[src/rtl/ecc_gf7_pkg.sv]
// ---------------------------------------------------------------------------
// ecc_gf7_pkg
//   Shared definitions for the GF(2^7) ECC point arithmetic blocks:
//   field size, reduction polynomial, curve coefficient a, the point
//   subtractor FSM state encoding and operand case classification, plus
//   reduction and squaring helpers. Squaring is purely linear, so it does
//   not need the shared multiplier.
// ---------------------------------------------------------------------------
package ecc_gf7_pkg;

  localparam int         M        = 7;
  localparam logic [M:0] POLY     = 8'h83;        // x^7 + x + 1
  localparam logic [M-1:0] CURVE_A = 7'h01;       // y^2 + xy = x^3 + a*x^2 + b

  // The inverse is computed as d^126: five square-and-multiply steps
  // followed by one plain squaring, so the counter runs 0..5.
  localparam logic [2:0] INV_LAST = 3'd5;

  typedef enum logic [2:0] {
    S_IDLE,
    S_INV,
    S_SLOPE,
    S_X3,
    S_Y3,
    S_DONE
  } state_e;

  typedef enum logic [2:0] {
    C_ADD,
    C_DBL,
    C_ZERO,
    C_P1INF,
    C_P2INF
  } case_e;

  // Reduce a raw 13-bit polynomial product modulo POLY, top bit first.
  function automatic logic [M-1:0] gf_reduce(input logic [2*M-2:0] p);
    logic [2*M-2:0] t;
    t = p;
    for (int i = 2*M-2; i >= M; i--) begin
      if (t[i]) t = t ^ ({{(M-2){1'b0}}, POLY} << (i - M));
    end
    return t[M-1:0];
  endfunction

  // Squaring in characteristic 2 just spreads the bits to even positions.
  function automatic logic [M-1:0] gf_sq(input logic [M-1:0] a);
    logic [2*M-2:0] s;
    s = '0;
    for (int i = 0; i < M; i++) s[2*i] = a[i];
    return gf_reduce(s);
  endfunction

endpackage

[src/rtl/mastrovito7.sv]
// ---------------------------------------------------------------------------
// mastrovito7
//   Bit-parallel combinational GF(2^7) multiplier, p = a * b mod POLY.
//   Ports:
//     a_i  [6:0]  multiplicand
//     b_i  [6:0]  multiplier
//     p_o  [6:0]  reduced product
// ---------------------------------------------------------------------------
module mastrovito7
  import ecc_gf7_pkg::*;
(
  input  logic [M-1:0] a_i,
  input  logic [M-1:0] b_i,
  output logic [M-1:0] p_o
);

  logic [2*M-2:0] prod;

  // NOTE: every variable assigned in always_comb gets a value before any
  // conditional update, otherwise synthesis infers a latch.
  always_comb begin
    prod = '0;
    for (int i = 0; i < M; i++) begin
      if (b_i[i]) prod = prod ^ ({{(M-1){1'b0}}, a_i} << i);
    end
    p_o = gf_reduce(prod);
  end

endmodule

[src/rtl/point_subtractor.sv]
// ---------------------------------------------------------------------------
// point_subtractor
//   Sequential ECC point subtraction over GF(2^7), diff = P1 + (-P2) with
//   -(x,y) = (x, x^y), on y^2 + xy = x^3 + x^2 + b. Infinity operands,
//   P1 == P2 and P1 == -P2 (doubling) are all handled. Every request takes
//   the same schedule (IDLE -> INV x6 -> SLOPE -> X3 -> Y3 -> DONE), and
//   done rises on the 10th rising edge after the accepting edge.
//   Ports:
//     clk       rising-edge clock
//     rst_n     asynchronous active-low reset
//     start     request, sampled only in IDLE
//     point1    P1 = {y1, x1}
//     point2    P2 = {y2, x2}
//     p1_inf    P1 is the point at infinity
//     p2_inf    P2 is the point at infinity
//     busy      operation in progress
//     done      one-cycle pulse, result valid from this cycle
//     diff      result {y3, x3}, 0 when diff_inf is set
//     diff_inf  result is the point at infinity
// ---------------------------------------------------------------------------
module point_subtractor
  import ecc_gf7_pkg::*;
(
  input  logic           clk,
  input  logic           rst_n,
  input  logic           start,
  input  logic [2*M-1:0] point1,
  input  logic [2*M-1:0] point2,
  input  logic           p1_inf,
  input  logic           p2_inf,
  output logic           busy,
  output logic           done,
  output logic [2*M-1:0] diff,
  output logic           diff_inf
);

  // Control and operand registers.
  state_e         state_q, state_d;
  logic [2:0]     cnt_q, cnt_d;
  case_e          kind_q, kind_d;
  logic           p1_inf_q, p1_inf_d;
  logic [M-1:0]   x1_q, x1_d, y1_q, y1_d;
  logic [M-1:0]   x2_q, x2_d, qy_q, qy_d;    // Q = -P2 = (x2, x2^y2)
  logic [M-1:0]   d_q, d_d, n_q, n_d;        // slope denominator / numerator

  // Datapath registers.
  logic [M-1:0]   r_q, r_d, lam_q, lam_d, x3_q, x3_d, y3_q, y3_d;

  // Output registers.
  logic [2*M-1:0] diff_q, diff_d;
  logic           diff_inf_q, diff_inf_d;
  logic           done_q, done_d;

  // Operand view of the request inputs.
  logic [M-1:0]   in_x1, in_y1, in_x2, in_y2, in_qy;
  case_e          in_kind;

  // Shared multiplier operands.
  logic [M-1:0]   mul_a, mul_b, mul_p;

  mastrovito7 u_mult (
    .a_i (mul_a),
    .b_i (mul_b),
    .p_o (mul_p)
  );

  assign in_x1 = point1[M-1:0];
  assign in_y1 = point1[2*M-1:M];
  assign in_x2 = point2[M-1:0];
  assign in_y2 = point2[2*M-1:M];
  assign in_qy = in_x2 ^ in_y2;

  // Case priority: infinity operands first, then equal / negated x match.
  always_comb begin
    if (p2_inf)                                     in_kind = C_P2INF;
    else if (p1_inf)                                in_kind = C_P1INF;
    else if (in_x1 == in_x2 && in_y1 == in_y2)      in_kind = C_ZERO;
    else if (in_x1 == in_x2 && in_y1 == in_qy)      in_kind = C_DBL;
    else                                            in_kind = C_ADD;
  end

  always_comb begin
    state_d    = state_q;
    cnt_d      = cnt_q;
    kind_d     = kind_q;
    p1_inf_d   = p1_inf_q;
    x1_d       = x1_q;
    y1_d       = y1_q;
    x2_d       = x2_q;
    qy_d       = qy_q;
    d_d        = d_q;
    n_d        = n_q;
    r_d        = r_q;
    lam_d      = lam_q;
    x3_d       = x3_q;
    y3_d       = y3_q;
    diff_d     = diff_q;
    diff_inf_d = diff_inf_q;
    done_d     = 1'b0;
    mul_a      = gf_sq(r_q);
    mul_b      = d_q;

    unique case (state_q)
      S_IDLE: begin
        if (start) begin
          state_d  = S_INV;
          cnt_d    = '0;
          kind_d   = in_kind;
          p1_inf_d = p1_inf;
          x1_d     = in_x1;
          y1_d     = in_y1;
          x2_d     = in_x2;
          qy_d     = in_qy;
          d_d      = (in_kind == C_ADD) ? (in_x1 ^ in_x2) : in_x1;
          n_d      = (in_kind == C_ADD) ? (in_y1 ^ in_qy) : in_y1;
          r_d      = (in_kind == C_ADD) ? (in_x1 ^ in_x2) : in_x1;
        end
      end

      // r runs through d^3, d^7, d^15, d^31, d^63 and finally d^126 = 1/d.
      S_INV: begin
        if (cnt_q == INV_LAST) begin
          r_d     = gf_sq(r_q);
          state_d = S_SLOPE;
        end else begin
          r_d   = mul_p;
          cnt_d = cnt_q + 3'd1;
        end
      end

      // ADD: lam = n/d. Doubling: lam = x1 + y1/x1 (n = y1 there).
      S_SLOPE: begin
        mul_a   = r_q;
        mul_b   = n_q;
        lam_d   = mul_p ^ ((kind_q == C_ADD) ? '0 : x1_q);
        state_d = S_X3;
      end

      // x1 ^ x2 vanishes for doubling, so one form covers both cases.
      S_X3: begin
        x3_d    = gf_sq(lam_q) ^ lam_q ^ x1_q ^ x2_q ^ CURVE_A;
        state_d = S_Y3;
      end

      S_Y3: begin
        mul_a   = lam_q;
        mul_b   = x1_q ^ x3_q;
        y3_d    = mul_p ^ x3_q ^ y1_q;
        state_d = S_DONE;
      end

      // Special cases ran the full schedule; their result is chosen here.
      S_DONE: begin
        state_d = S_IDLE;
        done_d  = 1'b1;
        unique case (kind_q)
          C_P2INF: begin
            diff_d     = p1_inf_q ? '0 : {y1_q, x1_q};
            diff_inf_d = p1_inf_q;
          end
          C_P1INF: begin
            diff_d     = {qy_q, x2_q};
            diff_inf_d = 1'b0;
          end
          C_ZERO: begin
            diff_d     = '0;
            diff_inf_d = 1'b1;
          end
          C_DBL: begin
            diff_d     = (x1_q == '0) ? '0 : {y3_q, x3_q};
            diff_inf_d = (x1_q == '0);
          end
          default: begin
            diff_d     = {y3_q, x3_q};
            diff_inf_d = 1'b0;
          end
        endcase
      end

      default: state_d = S_IDLE;
    endcase
  end

  // NOTE: sequential state is updated with non-blocking assignments so all
  // registers see the pre-edge values of each other.
  always_ff @(posedge clk or negedge rst_n) begin
    if (!rst_n) begin
      state_q    <= S_IDLE;
      cnt_q      <= '0;
      kind_q     <= C_ADD;
      p1_inf_q   <= 1'b0;
      x1_q       <= '0;
      y1_q       <= '0;
      x2_q       <= '0;
      qy_q       <= '0;
      d_q        <= '0;
      n_q        <= '0;
      r_q        <= '0;
      lam_q      <= '0;
      x3_q       <= '0;
      y3_q       <= '0;
      diff_q     <= '0;
      diff_inf_q <= 1'b0;
      done_q     <= 1'b0;
    end else begin
      state_q    <= state_d;
      cnt_q      <= cnt_d;
      kind_q     <= kind_d;
      p1_inf_q   <= p1_inf_d;
      x1_q       <= x1_d;
      y1_q       <= y1_d;
      x2_q       <= x2_d;
      qy_q       <= qy_d;
      d_q        <= d_d;
      n_q        <= n_d;
      r_q        <= r_d;
      lam_q      <= lam_d;
      x3_q       <= x3_d;
      y3_q       <= y3_d;
      diff_q     <= diff_d;
      diff_inf_q <= diff_inf_d;
      done_q     <= done_d;
    end
  end

  assign busy     = (state_q != S_IDLE);
  assign done     = done_q;
  assign diff     = diff_q;
  assign diff_inf = diff_inf_q;

endmodule

[config.mk]
export PLATFORM = ihp-sg13g2
export DESIGN_NAME = point_subtractor
export DESIGN_NICKNAME = d
export VERILOG_FILES = /design/src/rtl/ecc_gf7_pkg.sv /design/src/rtl/mastrovito7.sv /design/src/rtl/point_subtractor.sv
export SDC_FILE = /design/constraint.sdc
export NUM_CORES = 1
export LEC_CHECK = 0
export BUFFER_PORTS_ARGS = -buffer_cell sg13g2_buf_2
export CAP_MARGIN = 20
export CORE_ASPECT_RATIO = 0.75
export CORE_UTILIZATION = 60
export CTS_CLUSTER_SIZE = 4
export DETAILED_ROUTE_END_ITERATION = 6
export PLACE_DENSITY = 0.81
export REMOVE_ABC_BUFFERS = 1
export SETUP_SLACK_MARGIN = 0.5
export SLEW_MARGIN = 20
export SYNTH_ARGS = -nofsm -noshare
export SYNTH_HDL_FRONTEND = slang
export SYNTH_SLANG_ARGS = --single-unit
[constraint.sdc]
create_clock -name clk -period 2.2 [get_ports clk]
set_clock_uncertainty 0.1 [all_clocks]
set_input_delay 0.44 -clock clk [delete_from_list [all_inputs] [get_ports clk]]
set_output_delay 0.44 -clock clk [all_outputs]
set_load 0.005 [all_outputs]
Yosys cells after proc, flatten, opt, wreduce, memory -nomap -nowiden
Cells that the tools add are included.
{"block": "op_classes", "n_mux": 69, "n_reduce_logical": 12, "n_eq_ne": 16, "add_sub_neg": 1, "n_bitwise": 40}
{"operator": "2-to-1 mux 13 bit", "n": 6}
{"operator": "2-to-1 mux 7 bit", "n": 10}
{"operator": "bitwise XOR 7 bit", "n": 10}
{"operator": "case mux 14 bit (4 select lines)", "n": 1}
{"operator": "NOT 2 bit", "n": 23}
{"operator": "case mux 7 bit (2 select lines)", "n": 3}
{"operator": "2-to-1 mux 12 bit", "n": 3}
{"operator": "2-to-1 mux 11 bit", "n": 3}
{"operator": "2-to-1 mux 10 bit", "n": 3}
{"operator": "2-to-1 mux 14 bit", "n": 2}
{"operator": "2-to-1 mux 3 bit", "n": 9}
{"operator": "2-to-1 mux 9 bit", "n": 3}
{"operator": "2-to-1 mux 6 bit", "n": 4}
{"operator": "2-to-1 mux 8 bit", "n": 3}
{"operator": "== test 7 bit", "n": 3}
{"operator": "2-to-1 mux 5 bit", "n": 4}
{"operator": "2-to-1 mux 4 bit", "n": 4}
{"operator": "case mux 3 bit (5 select lines)", "n": 1}
{"operator": "bitwise XOR 13 x 10 -> 13 bit", "n": 1}
{"operator": "bitwise XOR 13 x 11 -> 13 bit", "n": 1}
{"operator": "bitwise XOR 13 x 12 -> 13 bit", "n": 1}
{"operator": "bitwise XOR 13 bit", "n": 1}
{"operator": "bitwise XOR 13 x 8 -> 13 bit", "n": 1}
{"operator": "bitwise XOR 13 x 9 -> 13 bit", "n": 1}
{"operator": "17 further kinds", "n": 37}
{"block": "totals", "reg_bits": 96, "out_inout_bits": 17, "wordCells": 155, "inputBits": 33}

Logic depth before layout (Yosys ltp)
Gate-level depths: netlist of the first run.
{"block": "logic_depth", "depth_word": 40, "depth_mapped": 14}

Hierarchy
A second synthesis of the first run with hierarchy kept.
{"block": "hier_totals", "cells_unflattened": 732, "hier_area_um2": 11227.7}
{"mod": "point_subtractor", "area_each_um2": 10090.1, "instances": 1, "cells_each": 633}
{"mod": "mastrovito7", "area_each_um2": 1137.6, "instances": 1, "cells_each": 99}

Worst setup path after synthesis of the first run
No wires, ideal clock.
{"block": "synth_path", "path_kind": "input -> register", "from": "input point2[3]", "to": "register r_q[6]", "arrival_time_ns": 1.698, "setup_slack_ns": 0.278, "required_time_ns": 1.976, "setup_time_ns": 0.124, "path_buffers": 2, "path_stages": 12, "cell_sequence": "xor2_1 -> xor2_1 -> nor4_1 -> nand4_1 -> and2_1 -> buf_1 -> buf_1 -> nand2_1 -> xor2_1 -> a21oi_1 -> a221oi_1 -> a21oi_1"}
{"block": "synth_via", "elab_chain_cells": 11, "word_cells_on_any_way": 13}
{"element": "start, declared", "line_no": "point_subtractor.sv:28", "rtl": "input logic [2*M-1:0] point2,"}
{"element": "bitwise XOR 7 bit", "line_no": "point_subtractor.sv:71", "rtl": "assign in_qy = in_x2 ^ in_y2;"}
{"element": "== test 7 bit", "line_no": "point_subtractor.sv:78", "rtl": "else if (in_x1 == in_x2 && in_y1 == in_qy) in_kind = C_DBL;"}
{"element": "logical AND 1 bit", "line_no": "point_subtractor.sv:78"}
{"element": "2-to-1 mux 1 bit", "line_no": "point_subtractor.sv:78"}
{"element": "2-to-1 mux 2 bit *", "line_no": "point_subtractor.sv:77", "rtl": "else if (in_x1 == in_x2 && in_y1 == in_y2) in_kind = C_ZERO;"}
{"element": "2-to-1 mux 2 bit *", "line_no": "point_subtractor.sv:76", "rtl": "else if (p1_inf) in_kind = C_P1INF;"}
{"element": "2-to-1 mux 3 bit *", "line_no": "point_subtractor.sv:75", "rtl": "if (p2_inf) in_kind = C_P2INF;"}
{"element": "logical NOT 3 bit *", "line_no": "point_subtractor.sv:116", "rtl": "r_d = (in_kind == C_ADD) ? (in_x1 ^ in_x2) : in_x1;"}
{"element": "2-to-1 mux 7 bit *", "line_no": "point_subtractor.sv:116"}
{"element": "2-to-1 mux 7 bit *", "line_no": "point_subtractor.sv:105", "rtl": "if (start) begin"}
{"element": "case mux 7 bit (2 select lines) *", "line_no": "point_subtractor.sv:103", "rtl": "unique case (state_q)"}
{"element": "end signal, assigned", "line_no": "point_subtractor.sv:216", "rtl": "r_q <= r_d;"}
{"element": "end, declared", "line_no": "point_subtractor.sv:47", "rtl": "logic [M-1:0] r_q, r_d, lam_q, lam_d, x3_q, x3_d, y3_q, y3_d;"}
Every way passes the cells marked *; elsewhere a longest branch is shown, timed or not. The select of a mux whose other input is x is not followed.
A chain may end at the register's enable or synchronous reset.

Worst setup path after layout of the first run
{"block": "layout_path", "from": "register state_q[0]", "to": "register lam_q[0]"}
{"block": "layout_via", "elab_chain_cells": 23, "word_cells_on_any_way": 25}
{"element": "start, declared", "line_no": "point_subtractor.sv:38", "rtl": "state_e state_q, state_d;"}
{"element": "start signal, assigned", "line_no": "point_subtractor.sv:206", "rtl": "state_q <= state_d;"}
{"element": "== test 3 bit / == test 3 x 2 -> 1 bit (equally long branches)", "line_no": "point_subtractor.sv:103"}
{"element": "case mux 7 bit (2 select lines)", "line_no": "point_subtractor.sv:103"}
{"element": "2-to-1 mux 7 bit", "line_no": "mastrovito7.sv:24", "rtl": "if (b_i[i]) prod = prod ^ ({{(M-1){1'b0}}, a_i} << i);"}
{"element": "bitwise XOR 13 x 8 -> 13 bit", "line_no": "mastrovito7.sv:24"}
{"element": "2-to-1 mux 13 bit", "line_no": "mastrovito7.sv:24"}
{"element": "bitwise XOR 13 x 9 -> 13 bit", "line_no": "mastrovito7.sv:24"}
{"element": "2-to-1 mux 13 bit", "line_no": "mastrovito7.sv:24"}
{"element": "bitwise XOR 13 x 10 -> 13 bit", "line_no": "mastrovito7.sv:24"}
{"element": "(+7 left out)"}
{"element": "2-to-1 mux 7 bit", "line_no": "ecc_gf7_pkg.sv:41", "rtl": "if (t[i]) t = t ^ ({{(M-2){1'b0}}, POLY} << (i - M));"}
{"element": "2-to-1 mux 6 bit", "line_no": "ecc_gf7_pkg.sv:41"}
{"element": "2-to-1 mux 5 bit", "line_no": "ecc_gf7_pkg.sv:41"}
{"element": "2-to-1 mux 4 bit", "line_no": "ecc_gf7_pkg.sv:41"}
{"element": "2-to-1 mux 3 bit", "line_no": "ecc_gf7_pkg.sv:41"}
{"element": "NOT 2 bit (no line)"}
{"element": "2-to-1 mux 2 bit", "line_no": "ecc_gf7_pkg.sv:41"}
{"element": "bitwise XOR 7 bit", "line_no": "point_subtractor.sv:135", "rtl": "lam_d = mul_p ^ ((kind_q == C_ADD) ? '0 : x1_q);"}
{"element": "end signal, assigned", "line_no": "point_subtractor.sv:217", "rtl": "lam_q <= lam_d;"}
{"element": "end, declared", "line_no": "point_subtractor.sv:47"}
Several ways; a longest one is shown, not always the timed one.

==> results_dict.tcl, run 1 <==
set metrics [dict create \
    setup_violations 7 \
    wirelength_um 29400 \
    yosysTopAreaCellShare 0.405 \
    cp_num_buf_inv 7 \
    grt_use_total 0.123 \
    maxCapViolCount 0 \
    grt-ovfl-total 0 \
    slew_violations 0 \
    dpl.hpwl_um 21000 \
    whs_ns 0.197 \
    status "finished with violations" \
    area_growth_pct 22.7 \
    tightestPinTransition_ns 0.434 \
    post-route-util 0.759 \
    crit_path_max_incr_delay_ns 0.22 \
    syn_area_mm2 0.0116 \
    critPathMaxFanout 8 \
    drt_pass1_iterations 5 \
    maxUsedRoutingLayer "Metal5" \
    period_needed_ns 2.23 \
    die_x_um 196 \
    slew_headroom 0.827 \
    fp.coreArea_mm2 0.0188 \
    post_drt_wl_per_cell_um 31.8 \
    taps 0 \
    violations "fanout limit, setup timing" \
    ioPinCount 50 \
    cts_tree "done" \
    crit_arrival_ns 2.29 \
    nFillCells 748 \
    path_class "reg2reg" \
    gp_congestion 0.551 \
    hold_viol_final 0 \
    final.setup.worst_slack_ns -0.0290 \
    crit_top_cell "xnor2_1" \
    clk_latency_ns 0.30 \
    portBuffers 49 \
    fp.dieArea_mm2 0.0304 \
    fmax_mhz 449 \
    synth-main-ff-cell "dfrbpq_1" \
    route.metal3.wl_um 13200 \
    fin_setup_tns_ns -0.134 \
    place_area_mm2 0.0124 \
    antenna_found_initial 0 \
    layout-drive-gt1-share 0.194 \
    yosysWarnings 1 \
    ys_ff_latch 96 \
    finalInstanceArea_mm2 0.0143 \
    drv_fanout 1 \
    grt_max_degree 17 \
    cts.sinks 96 \
    endpoint_kind "flop" \
    synthCells 746 \
    synth_area_per_cell_um2 15.6 \
    cts_buffer_depth 2 \
    clock-root-buffer "buf_8" \
    synthTopCellsByArea "dfrbpq_1 (40%), xnor2_1 (11%), nand2_1 (6.1%)" \
    wl_metal2_um 13800 \
    fin_crit_sh 1.01 \
    viasPerCell 6.89 \
    die_y_um 156 \
    holdCritPathClass "reg2reg" \
    drt_iter0_markers 625 \
    numCtsBuffers 17 \
    crit_chain "buf_8, buf_16, buf_8, o21ai_1, a21oi_1, o21ai_1, buf_1, nor2_2, xnor2_1, xnor2_1, xnor2_1, buf_1, buf_2, xor2_1, buf_2, xor2_1, a21oi_1" \
    wl_metal4_um 2310 \
    yosysTopAreaCell "dfrbpq_1" \
    grt_pass1_wl_um 42800 \
    final_cell_mix "buf_1 (115), dfrbpq_1 (92), xnor2_1 (87), nand2_1 (84), buf_2 (80)" \
    ys_types 36 \
    final_antenna_net_count 0 \
    required_ns 2.26 \
    rsz0062_at_grt "true" \
    nNetsFinal 960 \
    n_antenna_cell 0 \
    ys_seq_area_frac 0.405 \
    vias 6371 \
    drc 0 \
    path_delay_family "buffers and inverters" \
    cts_max_level 4 \
    layout_commonest_cell "buf_1" \
    slowest_stage "o21ai_1" \
    clkTransAtPathRegs_ns 0.03 \
    fp-row-count 31 \
    grt_pass1_vias 6068 \
    initial_core_util 0.619 \
    cp-start-kind "flop" \
]
==> sequential cells by signal, summed over array words and instances, names as in the netlist, 3 cells and up <==
register,flops
cnt_q,3
x1_q,7
x3_q,7
r_q,7
diff,14
x2_q,7
state_q,3
d_q,7
y1_q,7
lam_q,7
n_q,7
y3_q,7
kind_q,3
qy_q,7
==> area by class of cell <==
cell class              instances  area (um2)  share of cell area
repair buffers                222        2260               0.159
flip-flops and latches         96        4710               0.330
inverters                      37         210              0.0148
multi-input cells             553        6320               0.444
clock buffers                  17         749              0.0526
==> worst reg2reg max path, delay by kind of cell (launching register included) <==
kind	cells	stage delay, ns
simple gates	1	0.05
xor+xnor	5	0.56
buf+inv	7	0.70
flops	1	0.19
compound gates	4	0.50
==> what timing repair did <==
item | 4_1_cts | 5_1_grt
gates resized for setup | 43 | 62
hold buffers | 0 | 0
endpoints found under the setup margin | 42 | 55
setup buffers | 29 | 30
pin swaps | 40 | 51
==> through the flow <==
| step | instances | worst slack (ns) |
|---|---|---|
| 6_report | 925 | -0.0290 |
| 5_1_grt | 925 | -0.165 |
| 4_1_cts | 895 | 0.135 |
| 3_5_place_dp | 849 | -0.0385 |
| 3_3_place_gp | 849 | -0.00468 |
| 2_1_floorplan | 686 | -0.156 |
==> cells in the mapped netlist, types with 4 or more instances <==
master and count:
o21ai_1 54, a21o_1 8, nor3_1 14, nor4_1 5
buf_1 39, a221oi_1 29, a21oi_1 17, nor2b_1 16
xnor2_1 87, nand2b_1 18, nand4_1 4, nand3_1 13
xor2_1 47, buf_8 6, nand2_1 97, mux2_1 34
nor2_1 52, inv_1 35, buf_2 14, and2_1 8
a22oi_1 26, dfrbpq_1 96
==> layer usage <==
| layer | GRT usage | vias up |
|---|---|---|
| Metal3 | 0.197 | 386 |
| Metal5 | 0 | - |
| Metal4 | 0.00240 | 4 |
| Metal2 | 0.305 | 3041 |
| Metal1 | - | 2940 |
==> final timing paths <==
check	startpoint	to	slack [ns]	cells after the start
max in group asynchronous	rst_n	kind_q[0]	1.04	4
min in group asynchronous	rst_n	state_q[0]	0.30	1
worst max-delay path	state_q[0]	lam_q[0]	-0.03	17
worst min-delay path	y3_q[0]	diff[7]	0.20	2
worst min register to register	y3_q[0]	diff[7]	0.20	2
worst max register to register	state_q[0]	lam_q[0]	-0.03	17
==> cell families after synthesis <==
family                    share of synthesized area
muxes                                        0.0531
AOI/OAI and AO/OA                             0.125
xor gates and xnor gates                      0.167
and+or+nand+nor                               0.184
buffers and inverters                        0.0664
DFF                                           0.405
Power of run 1 is not shown: default switching activity piles up to over one toggle a cycle in this logic, so the estimate is an artifact.
==> inputs of run 2 (changes only) <==
- CORE_ASPECT_RATIO: 0.75 -> 2
- CORE_MARGIN: default -> 18
==> run 2 against run 1 <==
The flow still finishes with violations (fanout limit, setup timing). Critical path depth down 1. Worst hold slack worse by 0.012 ns. Die area up 2.8%. Fmax down 1.7%. Routed wire length up 2.0%. Via count up 5.0%. Cell area down 1.1%.
==> results_dict.tcl, run 2 (same netlist as run 1, synthesis figures left out) <==
set metrics [dict create \
    grt_pass1_vias 5922 \
    cts_buffer_depth 2 \
    path_class "reg2reg" \
    drv_fanout 1 \
    tightestPinTransition_ns 0.435 \
    cts_max_level 4 \
    area_growth_pct 21.4 \
    required_ns 2.26 \
    wl_metal2_um 15000 \
    drt_iter0_markers 757 \
    route.metal3.wl_um 9730 \
    min_from "qy_q[2]" \
    drc 0 \
    finalInstanceArea_mm2 0.0141 \
    die_x_um 134 \
    place_area_mm2 0.0123 \
    taps 0 \
    crit_arrival_ns 2.33 \
    post_drt_wl_per_cell_um 32.9 \
    status "finished with violations" \
    grt_pass1_wl_um 42500 \
    maxUsedRoutingLayer "Metal5" \
    slew_violations 0 \
    slew_headroom 0.826 \
    drt_pass1_iterations 7 \
    critPathMaxFanout 7 \
    clk_latency_ns 0.30 \
    cts_hold_buf 0 \
    grt_use_total 0.123 \
    viasPerCell 7.34 \
    clkTransAtPathRegs_ns 0.03 \
    whs_path_depth 2 \
    dpl.hpwl_um 21100 \
    layout-drive-gt1-share 0.206 \
    fin_crit_sh 1.03 \
    gp_congestion 0.545 \
    antenna_found_initial 0 \
    fp.dieArea_mm2 0.0313 \
    r2r_end "lam_q[1]" \
    layout_commonest_cell "buf_1" \
    endpoint_kind "flop" \
    rsz0062_at_grt "true" \
    hold_viol_final 0 \
    final.setup.worst_slack_ns -0.0668 \
    grt_max_degree 17 \
    grt-ovfl-total 0 \
    rr_worst_depth 16 \
    largest_reg_flops 14 \
    holdCritPathClass "reg2reg" \
    n_antenna_cell 0 \
    cts.sinks 96 \
    final_antenna_net_count 0 \
    cp-start-kind "flop" \
    rrSetupSlack_ns -0.07 \
    ioPinCount 50 \
    violations "fanout limit, setup timing" \
    fp.coreArea_mm2 0.0189 \
    wl_metal4_um 5200 \
    setup_violations 4 \
    cts_tree "done" \
    period_needed_ns 2.27 \
    wirelength_um 30000 \
    whs_endpoint "qy_q[2]" \
    maxCapViolCount 0 \
    initial_core_util 0.616 \
    post-place-ws_ns -0.153 \
    r2r_start "state_q[0]" \
    nFillCells 734 \
    die_y_um 233 \
    fp-row-count 51 \
    vias 6691 \
    final_cell_mix "buf_1 (97), dfrbpq_1 (93), xnor2_1 (87), buf_2 (84), nand2_1 (78)" \
    clock-root-buffer "buf_8" \
    portBuffers 49 \
    nNetsFinal 947 \
    numCtsBuffers 17 \
    fmax_mhz 441 \
]
[run 2: cell count changes in the layout (fill, tap and decap cells not counted), moves of 3 or more]
cell     previous run  this run
buf_4               5         8
buf_1             115        97
nand2_2            14        20
nor2_2             12         9
nor2_1             41        44
buf_2              80        84
nand2_1            84        78
buf_16             21        18
[run 2: repair_timing]
| item | CTS | global route |
|---|---|---|
| pin swaps | 49 | 46 |
| endpoints found under the setup margin | 64 | 49 |
| setup buffers | 34 | 24 |
| cloned | 0 | 0 |
| gates resized for setup | 50 | 60 |
[run 2: layer usage]
layer   GRT usage  up-vias
Metal1          -     2922
Metal2      0.343     3128
Metal3      0.139      622
Metal4     0.0379       19
Metal5          0        -
[run 2: how the worst max path moves through the flow]
stage / start / endpoint / slack, ns / depth (start not counted)
after floorplan: state_q[0] / lam_q[1] / -0.16 / 10
after global placement: state_q[1] / lam_q[1] / -0.03 / 11
after detailed placement: state_q[1] / lam_q[1] / -0.15 / 12
after CTS: state_q[1] / lam_q[1] / 0.10 / 14
after global routing: state_q[0] / lam_q[1] / -0.15 / 16
final: state_q[0] / lam_q[1] / -0.07 / 16
[run 2: worst max-delay path: stages, from the launching register on]
cell	delay, ns
dfrbpq_2	0.24
buf_2	0.11
buf_8	0.08
nand3b_1	0.15
o21ai_1	0.10
a221oi_1	0.10
buf_2	0.11
buf_1	0.07
nand2b_1	0.10
buf_4	0.11
xor2_1	0.12
and4_1	0.13
nor4_2	0.16
xor2_1	0.13
buf_2	0.12
xor2_1	0.11
a21oi_1	0.08
[run 2: stage by stage]
| stage | util | hold slack [ns] | cells | setup TNS [ns] |
|---|---|---|---|---|
| 2_1_floorplan | - | 0.162 | 686 | -0.437 |
| 3_3_place_gp | 0.651 | 0.178 | 837 | -0.0457 |
| 3_5_place_dp | 0.651 | 0.178 | 837 | -0.615 |
| 4_1_cts | 0.720 | 0.186 | 888 | 0 |
| 5_1_grt | 0.747 | 0.195 | 912 | -1.28 |
| 6_report | 0.747 | 0.184 | 912 | -0.178 |
[run 2: final cells by class]
cell class	count	area, um2	area share
sequential	96	4710	0.334
inverter	37	212	0.0151
timing repair buffer	209	2100	0.149
clock buffer	17	749	0.0531
multi-input combinational	553	6340	0.449
Power of run 2 is left out for the same reason.
==> inputs of run 3 (changes only) <==
- CORE_UTILIZATION: 60 -> 58
- PLACE_DENSITY: 0.81 -> 0.79
==> run 3 against run 2 <==
Cell area shrank 2.5%. Largest cell class unchanged. Clock-buffer cell count did not move. Critical path depth shrank 2. Sequential share of layout area up 0.85 points. Routed wire length fell by 9.1%. Non-clock buffer count decreased by 15. Flip-flop and latch count did not move. Highest routed layer unchanged. Via count decreased by 6.5%. The run still ends with fanout limit, setup timing unresolved. Global-route usage is 1.0 points lower. Critical path type unchanged. Worst hold slack hardly changed.
==> results_dict.tcl, run 3 (same netlist as run 1, synthesis figures left out) <==
set metrics [dict create \
    rr_worst_depth 14 \
    area_growth_pct 18.3 \
    cts_max_level 4 \
    grt-ovfl-total 0 \
    hold_viol_final 0 \
    r2r_start "state_q[1]" \
    grt_max_degree 17 \
    dpl.hpwl_um 20500 \
    fmax_mhz 454 \
    drt_iter0_markers 678 \
    required_ns 2.28 \
    nNetsFinal 932 \
    fp.dieArea_mm2 0.0321 \
    antenna_found_initial 0 \
    rsz0062_at_grt "true" \
    die_x_um 136 \
    grt_use_total 0.113 \
    final_cell_mix "buf_1 (94), dfrbpq_1 (93), nand2_1 (91), xnor2_1 (87), buf_2 (81)" \
    drc 0 \
    die_y_um 236 \
    drt_pass1_iterations 5 \
    post-route-util 0.701 \
    path_class "reg2reg" \
    cts_tree "done" \
    whs_ns 0.185 \
    period_needed_ns 2.20 \
    cts_hold_buf 0 \
    maxCapViolCount 0 \
    gp_congestion 0.519 \
    grt_pass1_vias 5661 \
    fp.coreArea_mm2 0.0196 \
    taps 0 \
    endpoint "lam_q[4]" \
    r2r_end "lam_q[4]" \
    slew_violations 0 \
    tightestPinTransition_ns 0.376 \
    critPathMaxFanout 7 \
    holdCritPathClass "reg2reg" \
    numCtsBuffers 17 \
    crit_arrival_ns 2.28 \
    endpoint_kind "flop" \
    cts_buffer_depth 2 \
    slew_headroom 0.850 \
    final_antenna_net_count 0 \
    violations "fanout limit, setup timing" \
    clock-root-buffer "buf_8" \
    crit_path_start "state_q[1]" \
    initial_core_util 0.592 \
    wl_metal4_um 3660 \
    ioPinCount 50 \
    vias 6259 \
    n_antenna_cell 0 \
    layout_commonest_cell "buf_1" \
    grt_pass1_wl_um 40000 \
    wl_metal2_um 14300 \
    fin_crit_sh 1.00 \
    route.metal3.wl_um 9270 \
    cts.sinks 96 \
    fp-row-count 52 \
    post_drt_wl_per_cell_um 30.4 \
    cp-start-kind "flop" \
    setup_violations 2 \
    largest_reg_flops 14 \
    clk_latency_ns 0.30 \
    final.setup.worst_slack_ns -0.00130 \
    wirelength_um 27200 \
    portBuffers 49 \
    drv_fanout 1 \
    rrSetupSlack_ns -0.001 \
    viasPerCell 6.98 \
    clkTransAtPathRegs_ns 0.03 \
    layout-drive-gt1-share 0.175 \
    status "finished with violations" \
]
run 3: cell count changes in the layout (fill, tap and decap cells not counted), moves of 3 or more:
cell	before	now
nand2_1	78	91
nand2_2	20	7
buf_8	19	12
buf_1	97	94
buf_2	84	81
run 3: repair_timing:
| action | in CTS | in global routing |
|---|---|---|
| pin swaps | 39 | 42 |
| resized for setup | 38 | 28 |
| endpoints found under the setup margin | 27 | 62 |
| setup buffers | 26 | 24 |
run 3: metrics by stage:
step / instance area [um2] / worst slack (ns) / setup TNS, ns / cells
2_1_floorplan: 11100 / -0.156 / -0.437 / 686
3_3_place_gp: 12300 / -0.00748 / -0.00748 / 830
3_5_place_dp: 12300 / -0.101 / -0.238 / 830
4_1_cts: 13400 / 0.134 / 0 / 873
5_1_grt: 13800 / -0.106 / -1.06 / 897
6_report: 13800 / -0.00130 / -0.00204 / 897
run 3: worst max-delay path, stage by stage (launching register included):
cell      delay, ns
dfrbpq_2       0.23
buf_1          0.09
nor2_2         0.17
a221oi_1       0.17
o21ai_1        0.09
buf_1          0.10
buf_2          0.09
nor2b_1        0.12
xnor2_1        0.11
xnor2_1        0.12
xnor2_1        0.12
xnor2_1        0.22
buf_2          0.16
xnor2_1        0.10
mux2_1         0.10
run 3: final cells by class:
class | count | area (um2)
inverter | 37 | 205
multi-input combinational | 553 | 6270
fill | 865 | 5870
clock buffer | 17 | 749
sequential | 96 | 4710
timing repair buffer | 194 | 1820
run 3: layer usage:
metal | GRT usage | part of all wire
Metal3 | 0.132 | 0.34
Metal5 | 0 | 0.00077
Metal2 | 0.331 | 0.52
Metal4 | 0.0125 | 0.13
run 3: worst min-delay path by stage:
| stage | cells past startpoint | start | slack, ns | to |
|---|---|---|---|---|
| 2_1_floorplan | 2 | n_q[1] | 0.16 | n_q[1] |
| 3_3_place_gp | 2 | y3_q[6] | 0.18 | y3_q[6] |
| 3_5_place_dp | 2 | y3_q[4] | 0.18 | y3_q[4] |
| 4_1_cts | 2 | y3_q[4] | 0.19 | y3_q[4] |
| 5_1_grt | 2 | y3_q[6] | 0.21 | y3_q[6] |
| 6_report | 2 | y3_q[4] | 0.18 | y3_q[4] |
Power of run 3 is left out for the same reason.
